### config.mk
export PLATFORM = asap7
export DESIGN_NAME = alu_cmd_sequencer
export DESIGN_NICKNAME = d
export VERILOG_FILES = /design/src/rtl/alu_cmd_sequencer.sv
export SDC_FILE = /design/constraint.sdc
export NUM_CORES = 1
export LEC_CHECK = 0
export BUFFER_PORTS_ARGS = -buffer_cell BUFx2_ASAP7_75t_R
export CORE_ASPECT_RATIO = 1.1
export CORE_UTILIZATION = 49
export CORNER = BC
export CTS_BUF_LIST = BUFx4_ASAP7_75t_R
export DETAILED_ROUTE_END_ITERATION = 6
export PLACE_DENSITY = 0.79
export REMOVE_ABC_BUFFERS = 1
export SLEW_MARGIN = 20
export SYNTH_ARGS = -nofsm -noshare
export SYNTH_HDL_FRONTEND = slang
export SYNTH_SLANG_ARGS = --single-unit
### constraint.sdc
# times in ps, capacitances in fF
create_clock -name CLK -period 194 [get_ports CLK]
set_input_delay 19.4 -clock CLK [delete_from_list [all_inputs] [get_ports CLK]]
set_output_delay 19.4 -clock CLK [all_outputs]
set_load 10 [all_outputs]
### src/rtl/alu_cmd_sequencer.sv
// alu_cmd_sequencer: command-side master for the registered 16-bit ALU.
// Accepts one command at a time over CMD_VALID/CMD_READY and drives the
// ALU operand and function inputs. It waits out the ALU's one-cycle
// registered latency, captures the result and category flags, and returns
// them over RES_VALID/RES_READY.
// It also traps divide-by-zero and opcode 4'b1111 without driving the ALU.
// It keeps an accumulator for chained ops and counts completed results.
//
// Ports:
//   CLK, RST                  clock, synchronous active-high reset
//   CMD_VALID/READY           command handshake
//   CMD_FUN/A/B/USE_ACC       command payload
//   ALU_A/B/FUN               registered drive into the ALU
//   ALU_RES, ALU_* flags      ALU outputs, one cycle after issue
//   RES_VALID/READY           result handshake
//   RES_DATA/FLAGS/ERR        captured result; flags are {carry,arith,logic,cmp,shift}
//   OP_COUNT                  completed result handshakes (wraps)
module alu_cmd_sequencer #(
  parameter int WIDTH = 16,
  parameter int CNT_W = 16
) (
  input  logic             CLK,
  input  logic             RST,
  input  logic             CMD_VALID,
  output logic             CMD_READY,
  input  logic [3:0]       CMD_FUN,
  input  logic [WIDTH-1:0] CMD_A,
  input  logic [WIDTH-1:0] CMD_B,
  input  logic             CMD_USE_ACC,
  output logic [WIDTH-1:0] ALU_A,
  output logic [WIDTH-1:0] ALU_B,
  output logic [3:0]       ALU_FUN,
  input  logic [WIDTH-1:0] ALU_RES,
  input  logic             ALU_CARRY,
  input  logic             ALU_ARITH,
  input  logic             ALU_LOGIC,
  input  logic             ALU_CMP,
  input  logic             ALU_SHIFT,
  output logic             RES_VALID,
  input  logic             RES_READY,
  output logic [WIDTH-1:0] RES_DATA,
  output logic [4:0]       RES_FLAGS,
  output logic             RES_ERR,
  output logic [CNT_W-1:0] OP_COUNT
);

  localparam logic [1:0] S_IDLE  = 2'd0;
  localparam logic [1:0] S_ISSUE = 2'd1;
  localparam logic [1:0] S_WAIT  = 2'd2;
  localparam logic [1:0] S_RESP  = 2'd3;

  localparam logic [3:0] FUN_ADD = 4'b0000;
  localparam logic [3:0] FUN_SUB = 4'b0001;
  localparam logic [3:0] FUN_DIV = 4'b0011;
  localparam logic [3:0] FUN_NOP = 4'b1111;

  logic [1:0]       state_q, state_d;
  logic [WIDTH-1:0] alu_a_q, alu_a_d, alu_b_q, alu_b_d;
  logic [3:0]       alu_fun_q, alu_fun_d;
  logic [WIDTH-1:0] res_data_q, res_data_d;
  logic [4:0]       res_flags_q, res_flags_d;
  logic             res_err_q, res_err_d;
  logic [WIDTH-1:0] acc_q, acc_d;
  logic [CNT_W-1:0] cnt_q, cnt_d;
  logic [WIDTH-1:0] op_a;
  logic             carry_q;

  assign op_a = CMD_USE_ACC ? acc_q : CMD_A;
  // The ALU leaves its carry output stale for anything but add/sub.
  // alu_fun_q still holds the issued op during WAIT.
  assign carry_q = ((alu_fun_q == FUN_ADD) || (alu_fun_q == FUN_SUB)) ? ALU_CARRY : 1'b0;

  always_comb begin
    state_d     = state_q;
    alu_a_d     = alu_a_q;
    alu_b_d     = alu_b_q;
    alu_fun_d   = alu_fun_q;
    res_data_d  = res_data_q;
    res_flags_d = res_flags_q;
    res_err_d   = res_err_q;
    acc_d       = acc_q;
    cnt_d       = cnt_q;
    case (state_q)
      S_IDLE: begin
        if (CMD_VALID) begin
          if ((CMD_FUN == FUN_DIV) && (CMD_B == '0)) begin
            res_data_d  = '1;
            res_flags_d = '0;
            res_err_d   = 1'b1;
            state_d     = S_RESP;
          end else if (CMD_FUN == FUN_NOP) begin
            res_data_d  = '0;
            res_flags_d = '0;
            res_err_d   = 1'b1;
            state_d     = S_RESP;
          end else begin
            // Operand registers are the ALU drive itself.
            // This makes them valid throughout ISSUE, and the ALU's
            // registered result is then present during WAIT.
            alu_a_d   = op_a;
            alu_b_d   = CMD_B;
            alu_fun_d = CMD_FUN;
            state_d   = S_ISSUE;
          end
        end
      end
      S_ISSUE: state_d = S_WAIT;
      S_WAIT: begin
        res_data_d  = ALU_RES;
        res_flags_d = {carry_q, ALU_ARITH, ALU_LOGIC, ALU_CMP, ALU_SHIFT};
        res_err_d   = 1'b0;
        acc_d       = ALU_RES;
        alu_fun_d   = FUN_NOP;
        state_d     = S_RESP;
      end
      default: begin
        if (RES_READY) begin
          cnt_d   = cnt_q + CNT_W'(1);
          state_d = S_IDLE;
        end
      end
    endcase
  end

  always_ff @(posedge CLK) begin
    if (RST) begin
      state_q     <= S_IDLE;
      alu_a_q     <= '0;
      alu_b_q     <= '0;
      alu_fun_q   <= FUN_NOP;
      res_data_q  <= '0;
      res_flags_q <= '0;
      res_err_q   <= 1'b0;
      acc_q       <= '0;
      cnt_q       <= '0;
    end else begin
      state_q     <= state_d;
      alu_a_q     <= alu_a_d;
      alu_b_q     <= alu_b_d;
      alu_fun_q   <= alu_fun_d;
      res_data_q  <= res_data_d;
      res_flags_q <= res_flags_d;
      res_err_q   <= res_err_d;
      acc_q       <= acc_d;
      cnt_q       <= cnt_d;
    end
  end

  assign CMD_READY = (state_q == S_IDLE);
  assign RES_VALID = (state_q == S_RESP);
  assign ALU_A     = alu_a_q;
  assign ALU_B     = alu_b_q;
  assign ALU_FUN   = alu_fun_q;
  assign RES_DATA  = res_data_q;
  assign RES_FLAGS = res_flags_q;
  assign RES_ERR   = res_err_q;
  assign OP_COUNT  = cnt_q;

endmodule

==> results.md, run 1 <==
- GR Util All Layers: 0.0931
- DP HPWL: 978 um
- Post-CTS setup buffers: 0
- Antenna cells: 0
- Post-DP Area: 73.5 um2
- FILL cells: 620
- Power per cell area: 22300 mW/mm2
- Number of cell rows: 42
- Io pins: 138
- Crit path DAT: 228 ps
- Final #Nets: 747
- Final number of hold-violating endpoints: 0
- GR Overflow Total: 0
- Setup WS pre-CTS: 5.32 ps
- CP endpoint kind: flop
- Initial Util: 0.506
- Syn avg cell area: 0.123 um2
- Mapped Cells: 495
- Min-Delay Path Class: primary input to flop
- Clock buffer count from CTS: 9
- CP Launch Type: flop
- Worst-path clk slew: 21 ps
- Post-synth cell types: 24
- Post-layout util: 0.651
- TritonCTS clock tree: done
- Root Driver: BUFx4
- GPL Wtd Cong: 0.566
- PortBufs: 137
- Crit Reg-Reg Startpoint: OP_COUNT[2]
- Max-slew violations: 0
- Die ar.: 172 um2
- # Max-Cap Violations: 0
- Area grow syn2layout: 28.7%
- Hold Path Sink: ALU_A[10]
- Peak supply drop: 12.4 mV
- Critical path class: flop to flop
- Final setup margin: 6.09 ps
- First-pass GRT wire length: 2.12 mm
- Clk_skew: 3.14 ps
- Worst slew pin tran: 93.9 ps
- Max clock buf depth: 2
- Fin crit share: 0.969
- Die X: 12.6 um
- Drt wl/cell: 1.71 um
- Inst Count DP: 715
- Status: finished, final reports clean
- Htree depth: 3
- Synth warnings: 1
- Layout Cells excl Fill: 774
- Required time of the critical path: 234 ps
- Fmax: 5.32 GHz
- Via/cell ratio: 6.34
- Core area: 120 um2
- Cell area after layout: 78.1 um2
- Die Y: 13.7 um
- CTS Sinks: 92
- Pre-antenna DRT Iters: 4
- Via count: 4906
- Final wirelength: 1.33 mm
- Static leakage: 49.5 nW
- DRC: 0
- R2R Setup Slk: 6 ps
- Minimum clock period: 188 ps
- Hold path startpoint: CMD_A[10]
- Hold depth: 3
- Cell Area, Synth: 60.7 um2
- FF+latch count, synth: 92
- RSZ-0062 raised after global routing: no
- Skew-Pair Late Insertion Delay: 48 ps
- Share of layout cells above drive strength 1: 0.470
- Vias in the first global route: 4763
- R2r worst-path depth: 5
- Antenna-violating nets left: 0
- Pin count of the biggest net entering global routing: 70
- 1st-iter DRT viols: 108
- Final Setup Violations: 0
- Max_slew headroom: 0.707
- Worst-path maximum fanout: 4
- Seq/Total Area, Yosys: 0.442
- Reg2reg end: OP_COUNT[12]
## worst max path at each step
| stage | start | cells past startpoint | slack [ps] | to |
|---|---|---|---|---|
| 2_1_floorplan | state_q[1] | 4 | -100 | ALU_B[0] |
| 3_3_place_gp | OP_COUNT[2] | 6 | 6 | OP_COUNT[15] |
| 3_5_place_dp | OP_COUNT[2] | 6 | 5 | OP_COUNT[15] |
| 4_1_cts | state_q[0] | 3 | 5 | CMD_READY |
| 5_1_grt | OP_COUNT[1] | 5 | 2 | OP_COUNT[12] |
| 6_report | OP_COUNT[2] | 5 | 6 | OP_COUNT[12] |
## registers in the layout, summed over array words and instances, names as in the netlist
name       flops
ALU_A         16
ALU_B         16
ALU_FUN        4
OP_COUNT      16
RES_DATA      16
RES_ERR        1
RES_FLAGS      5
acc_q         16
state_q        2
## cell families (layout without fill, tap and decap cells)
logic type	after synthesis	count (layout)	synth area share
simple gates	164	164	0.245
buf+inv	126	321	0.108
compound gates	107	107	0.189
flops	92	92	0.442
xor+xnor	6	6	0.0159
## cell type report
cell class,instances,area (um2),area share
Multi-Input combinational cell,277,27.3,0.349
Sequential cell,92,26.8,0.344
Timing Repair Buffer,208,15.8,0.202
Inverter,97,4.26,0.0545
Tap cell,84,2.45,0.0314
Clock buffer,9,0.919,0.0118
Clock inverter,7,0.525,0.00672
## cell usage after synthesis
| cell type | instances | area (um2) |
|---|---|---|
| OA21x2 | 8 | 0.816 |
| DFFHQNx1 | 92 | 26.8 |
| AO32x1 | 4 | 0.467 |
| XNOR2x2 | 6 | 0.962 |
| INVx1 | 97 | 4.24 |
| OR3x1 | 24 | 2.10 |
| AOI211x1 | 1 | 0.175 |
| OA211x2 | 51 | 5.95 |
| OR4x1 | 14 | 1.43 |
| OR5x1 | 3 | 0.350 |
| AND5x1 | 1 | 0.117 |
| AND3x1 | 24 | 2.10 |
| OR4x2 | 1 | 0.117 |
| AND2x2 | 29 | 2.54 |
| OAI21x1 | 8 | 0.933 |
| NOR3x1 | 2 | 0.321 |
| OR2x2 | 3 | 0.262 |
| NAND2x1 | 59 | 5.16 |
| AO21x1 | 34 | 2.97 |
| AND4x1 | 1 | 0.102 |
| BUFx6f | 3 | 0.437 |
| BUFx2 | 26 | 1.90 |
| NOR2x1 | 3 | 0.262 |
| AOI22x1 | 1 | 0.146 |
## layer usage
metal,wire (um),vias up,GRT usage
M5,77,0,0.0356
M2,493,2502,0.199
M1,-,2004,-
M3,621,323,0.186
M7,0,-,0
M4,132,77,0.0345
M6,0,0,0
## metrics by stage
stage	setup TNS, ps	power (mW)	hold WS [ps]
after floorplan	-5216	1.25	14.7
after global placement	0	1.37	33.4
after detailed placement	0	1.37	33.7
after CTS	0	1.75	0.705
after global routing	0	1.79	0.0153
final	0	1.74	1.43
## power by group
part	internal (mW)	leakage, nW	switching, mW
logic	0.208	33.6	0.321
registers	0.797	14.9	0.0378
clock network	0.129	1.04	0.249
## critical path, stage by stage (launching register included)
cell and delay (ps):
DFFHQNx1 40, OR3x1 24, OR5x1 42, OR5x1 41, NAND2x1 10, OA211x2 21
## layout by cell type (no fill, tap or decap), types with 2 or more instances in the layout
| cell type | synthesis | routed |
|---|---|---|
| INVx2 | 0 | 4 |
| AND2x2 | 29 | 29 |
| INVx4 | 0 | 4 |
| NAND2x1 | 59 | 59 |
| NOR2x1 | 3 | 3 |
| XNOR2x2 | 6 | 6 |
| DFFHQNx1 | 92 | 91 |
| OR2x2 | 3 | 3 |
| AO32x1 | 4 | 4 |
| OAI21x1 | 8 | 8 |
| OR3x1 | 24 | 24 |
| AND3x1 | 24 | 24 |
| INVx1 | 97 | 96 |
| AO21x1 | 34 | 34 |
| OR5x1 | 3 | 3 |
| OR4x1 | 14 | 14 |
| OA21x2 | 8 | 8 |
| NOR3x1 | 2 | 2 |
| BUFx6f | 3 | 4 |
| OA211x2 | 51 | 51 |
| BUFx2 | 26 | 180 |
| BUFx3 | 0 | 24 |
| BUFx4 | 0 | 9 |
## repair_timing
| action | 4_1_cts | 5_1_grt |
|---|---|---|
| hold buffers | 38 | 5 |
| hold endpoints to repair | 37 | 5 |
| setup endpoints to repair | 0 | 1 |
| resized for setup | 0 | 1 |
No activity file was read; power rests on OpenSTA's default activity.
==> inputs of run 2 (changes only) <==
==> constraint.sdc (replaced) <==
# times in ps, capacitances in fF
create_clock -name CLK -period 160 [get_ports CLK]
set_input_delay 16 -clock CLK [delete_from_list [all_inputs] [get_ports CLK]]
set_output_delay 16 -clock CLK [all_outputs]
set_load 10 [all_outputs]
==> run 2 against run 1 <==
Against the previous run: the flow now finishes with violations (setup timing); via count increased by 8.0%; global-route usage increased by 0.80 points; sequential cell count unchanged; die area unchanged; sequential power increased by 21%; sequential share of layout area decreased by 3.6 points; clock power increased by 35%; cell area increased by 12%; critical path type unchanged; critical endpoint is now RES_DATA[11]; highest routed layer unchanged.
==> results.md, run 2 (same netlist as run 1, synthesis figures left out) <==
- Hold depth: 4 (+1)
- Worst setup startpoint: state_q[0]
- Fin crit share: 1.15 (+0.185)
- Hold path startpoint: ALU_RES[6]
- Die X: 12.6 um (unchanged)
- RSZ-0062 raised after global routing: yes
- Routed M2 length: 541 um (+9.7%)
- Min-Delay Path Class: primary input to flop
- 1st-iter DRT viols: 103 (-4.6%)
- Max_slew headroom: 0.759 (+0.0524)
- Pin count of the biggest net entering global routing: 50 (-29%)
- Crit-path max cell delay: 51 ps (+9 ps)
- Static leakage: 60.0 nW (+21%)
- DP HPWL: 994 um (+1.6%)
- Power per cell area: 25900 mW/mm2 (+16%)
- GR Util All Layers: 0.101 (+0.00802)
- Worst-path clk slew: 25 ps (+4 ps)
- Vias in the first global route: 5101 (+7.1%)
- Clock buffer count from CTS: 9 (unchanged)
- R2r worst-path depth: 7 (+2)
- Area grow syn2layout: 44.0%
- Cells along the critical path: BUFx6f > NAND2x2 > OR4x1 > OA21x2 > BUFx6f > NAND2x2 > AND3x1
- Max Used Layer: M5
- Via/cell ratio: 6.26 (-1.3%)
- Antenna cells: 0 (unchanged)
- Drt wl/cell: 1.76 um (+2.8%)
- CP Launch Type: flop
- Fmax: 5.42 GHz (+1.8%)
- Core area: 120 um2 (unchanged)
- Most common cell after layout, fill and taps aside: BUFx2
- CTS Sinks: 92 (unchanged)
- Peak supply drop: 18.0 mV (+45%)
- Final number of hold-violating endpoints: 0 (unchanged)
- DRC: 0 (unchanged)
- Hold Path Sink: RES_DATA[6]
- Max-slew violations: 0 (unchanged)
- WL M4: 128 um (-3.0%)
- Antenna-violating nets left: 0 (unchanged)
- Crit path DAT: 225 ps (-3 ps)
- Setup TNS: -964 ps (-964 ps)
- GR Overflow Total: 0 (unchanged)
- Number of cell rows: 42 (unchanged)
- Slowest-stage cell, CP: DFFHQNx2
- Pre-antenna DRT Iters: 4 (unchanged)
- Die ar.: 172 um2 (unchanged)
- Initial Util: 0.506 (unchanged)
- Final setup margin: -24.5 ps (-30.6 ps)
- Status: finished, violations left
- Final wirelength: 1.49 mm (+12%)
- Failing checks: setup timing
- Root Driver: BUFx4
- Required time of the critical path: 200 ps (-33 ps)
- Most frequent cells in the layout: BUFx2 (195), DFFHQNx1 (90), INVx1 (90)
- Io pins: 138 (unchanged)
- Reg2reg end: RES_DATA[11]
- PortBufs: 137 (unchanged)
- GPL Wtd Cong: 0.566 (-0.11%)
- Max clock buf depth: 2 (unchanged)
- FILL cells: 538 (-13%)
- # Max-Cap Violations: 0 (unchanged)
- Tot Pwr: 2.26 mW (+30%)
- Crit Reg-Reg Startpoint: state_q[0]
- Worst-path maximum fanout: 7 (+3)
- Critical path class: flop to flop
- Die Y: 13.7 um (unchanged)
- Minimum clock period: 185 ps (-3.39 ps)
- Final Setup Violations: 86 (+86)
- Skew-Pair Late Insertion Delay: 49 ps (about the same)
- TritonCTS clock tree: done
- Worst slew pin tran: 77.1 ps (-16.8 ps)
- R2R Setup Slk: -25 ps (-31 ps)
- Share of layout cells above drive strength 1: 0.548 (+0.0783)
- Htree depth: 3 (unchanged)
- Final #Nets: 820 (+9.8%)
- Via count: 5300 (+8.0%)
- Clk_skew: 2.99 ps (-0.141 ps)
- M3 wire len: 737 um (+19%)
- First-pass GRT wire length: 2.30 mm (+8.9%)
- CP endpoint kind: flop
## run 2: cell count changes in the layout (fill, tap and decap cells not counted), moves of 3 or more
cell,delta
INVx4,-3
BUFx6f,+22
INVx3,+3
BUFx2,+15
NAND2x2,+12
BUFx3,+29
INVx1,-6
INVx6,+3
NAND2x1,-12
BUFx4f,+5
## run 2: timing repair
| item | 4_1_cts | 5_1_grt |
|---|---|---|
| cloned | 7 | 4 |
| endpoints found under the hold margin | 53 | 0 |
| resized for setup | 36 | 56 |
| setup endpoints to repair | 82 | 99 |
| setup buffers | 7 | 9 |
| hold buffers | 71 | 0 |
| pin swaps | 9 | 23 |
## run 2: routing by layer
metal | global-route usage | vias up
M7 | 0 | -
M6 | 0 | 0
M5 | 0.0431 | 0
M4 | 0.0270 | 100
M3 | 0.204 | 331
M2 | 0.219 | 2717
M1 | - | 2152
## run 2: how the worst max path moves through the flow
| stage | endpoint | slack [ps] |
|---|---|---|
| after global routing | OP_COUNT[12] | -29 |
| after floorplan | ALU_B[0] | -134 |
| after global placement | OP_COUNT[15] | -27 |
| after detailed placement | OP_COUNT[15] | -27 |
| after CTS | OP_COUNT[15] | -23 |
| final | RES_DATA[11] | -25 |
## run 2: power by group
group          leakage (nW)  switching, mW  internal (mW)
clock network          1.27          0.340          0.173
logic                  43.8          0.420          0.316
registers              14.9         0.0483          0.966
total                  60.0          0.809           1.45
## run 2: cell type report
| type | instances | area, um2 | area share |
|---|---|---|---|
| clock buffers | 9 | 0.919 | 0.0105 |
| clock inverters | 7 | 0.933 | 0.0107 |
| inverters | 97 | 4.37 | 0.0501 |
| multi-input cells | 278 | 28.3 | 0.324 |
| flip-flops and latches | 92 | 26.9 | 0.307 |
| well taps | 84 | 2.45 | 0.0280 |
| repair buffers | 280 | 23.5 | 0.269 |
## run 2: metrics by stage
step	hold WS (ps)	setup WS [ps]	util	area, um2	cells
finish	2.85	-24.5	0.728	87.4	847
global placement	30.6	-26.9	0.628	75.3	734
detailed placement	30.6	-27.2	0.628	75.3	734
CTS	0.168	-22.6	0.703	84.4	835
floorplan	11.3	-134	-	58.3	466
global route	0.669	-29.3	0.728	87.4	847
## run 2: worst max-delay path: cells and delay by family, from the launching register on
kind | cells | cell delay, ps
DFF | 1 | 51
and+or+nand+nor | 4 | 60
buffers and inverters | 2 | 36
AOI/OAI and AO/OA | 1 | 24
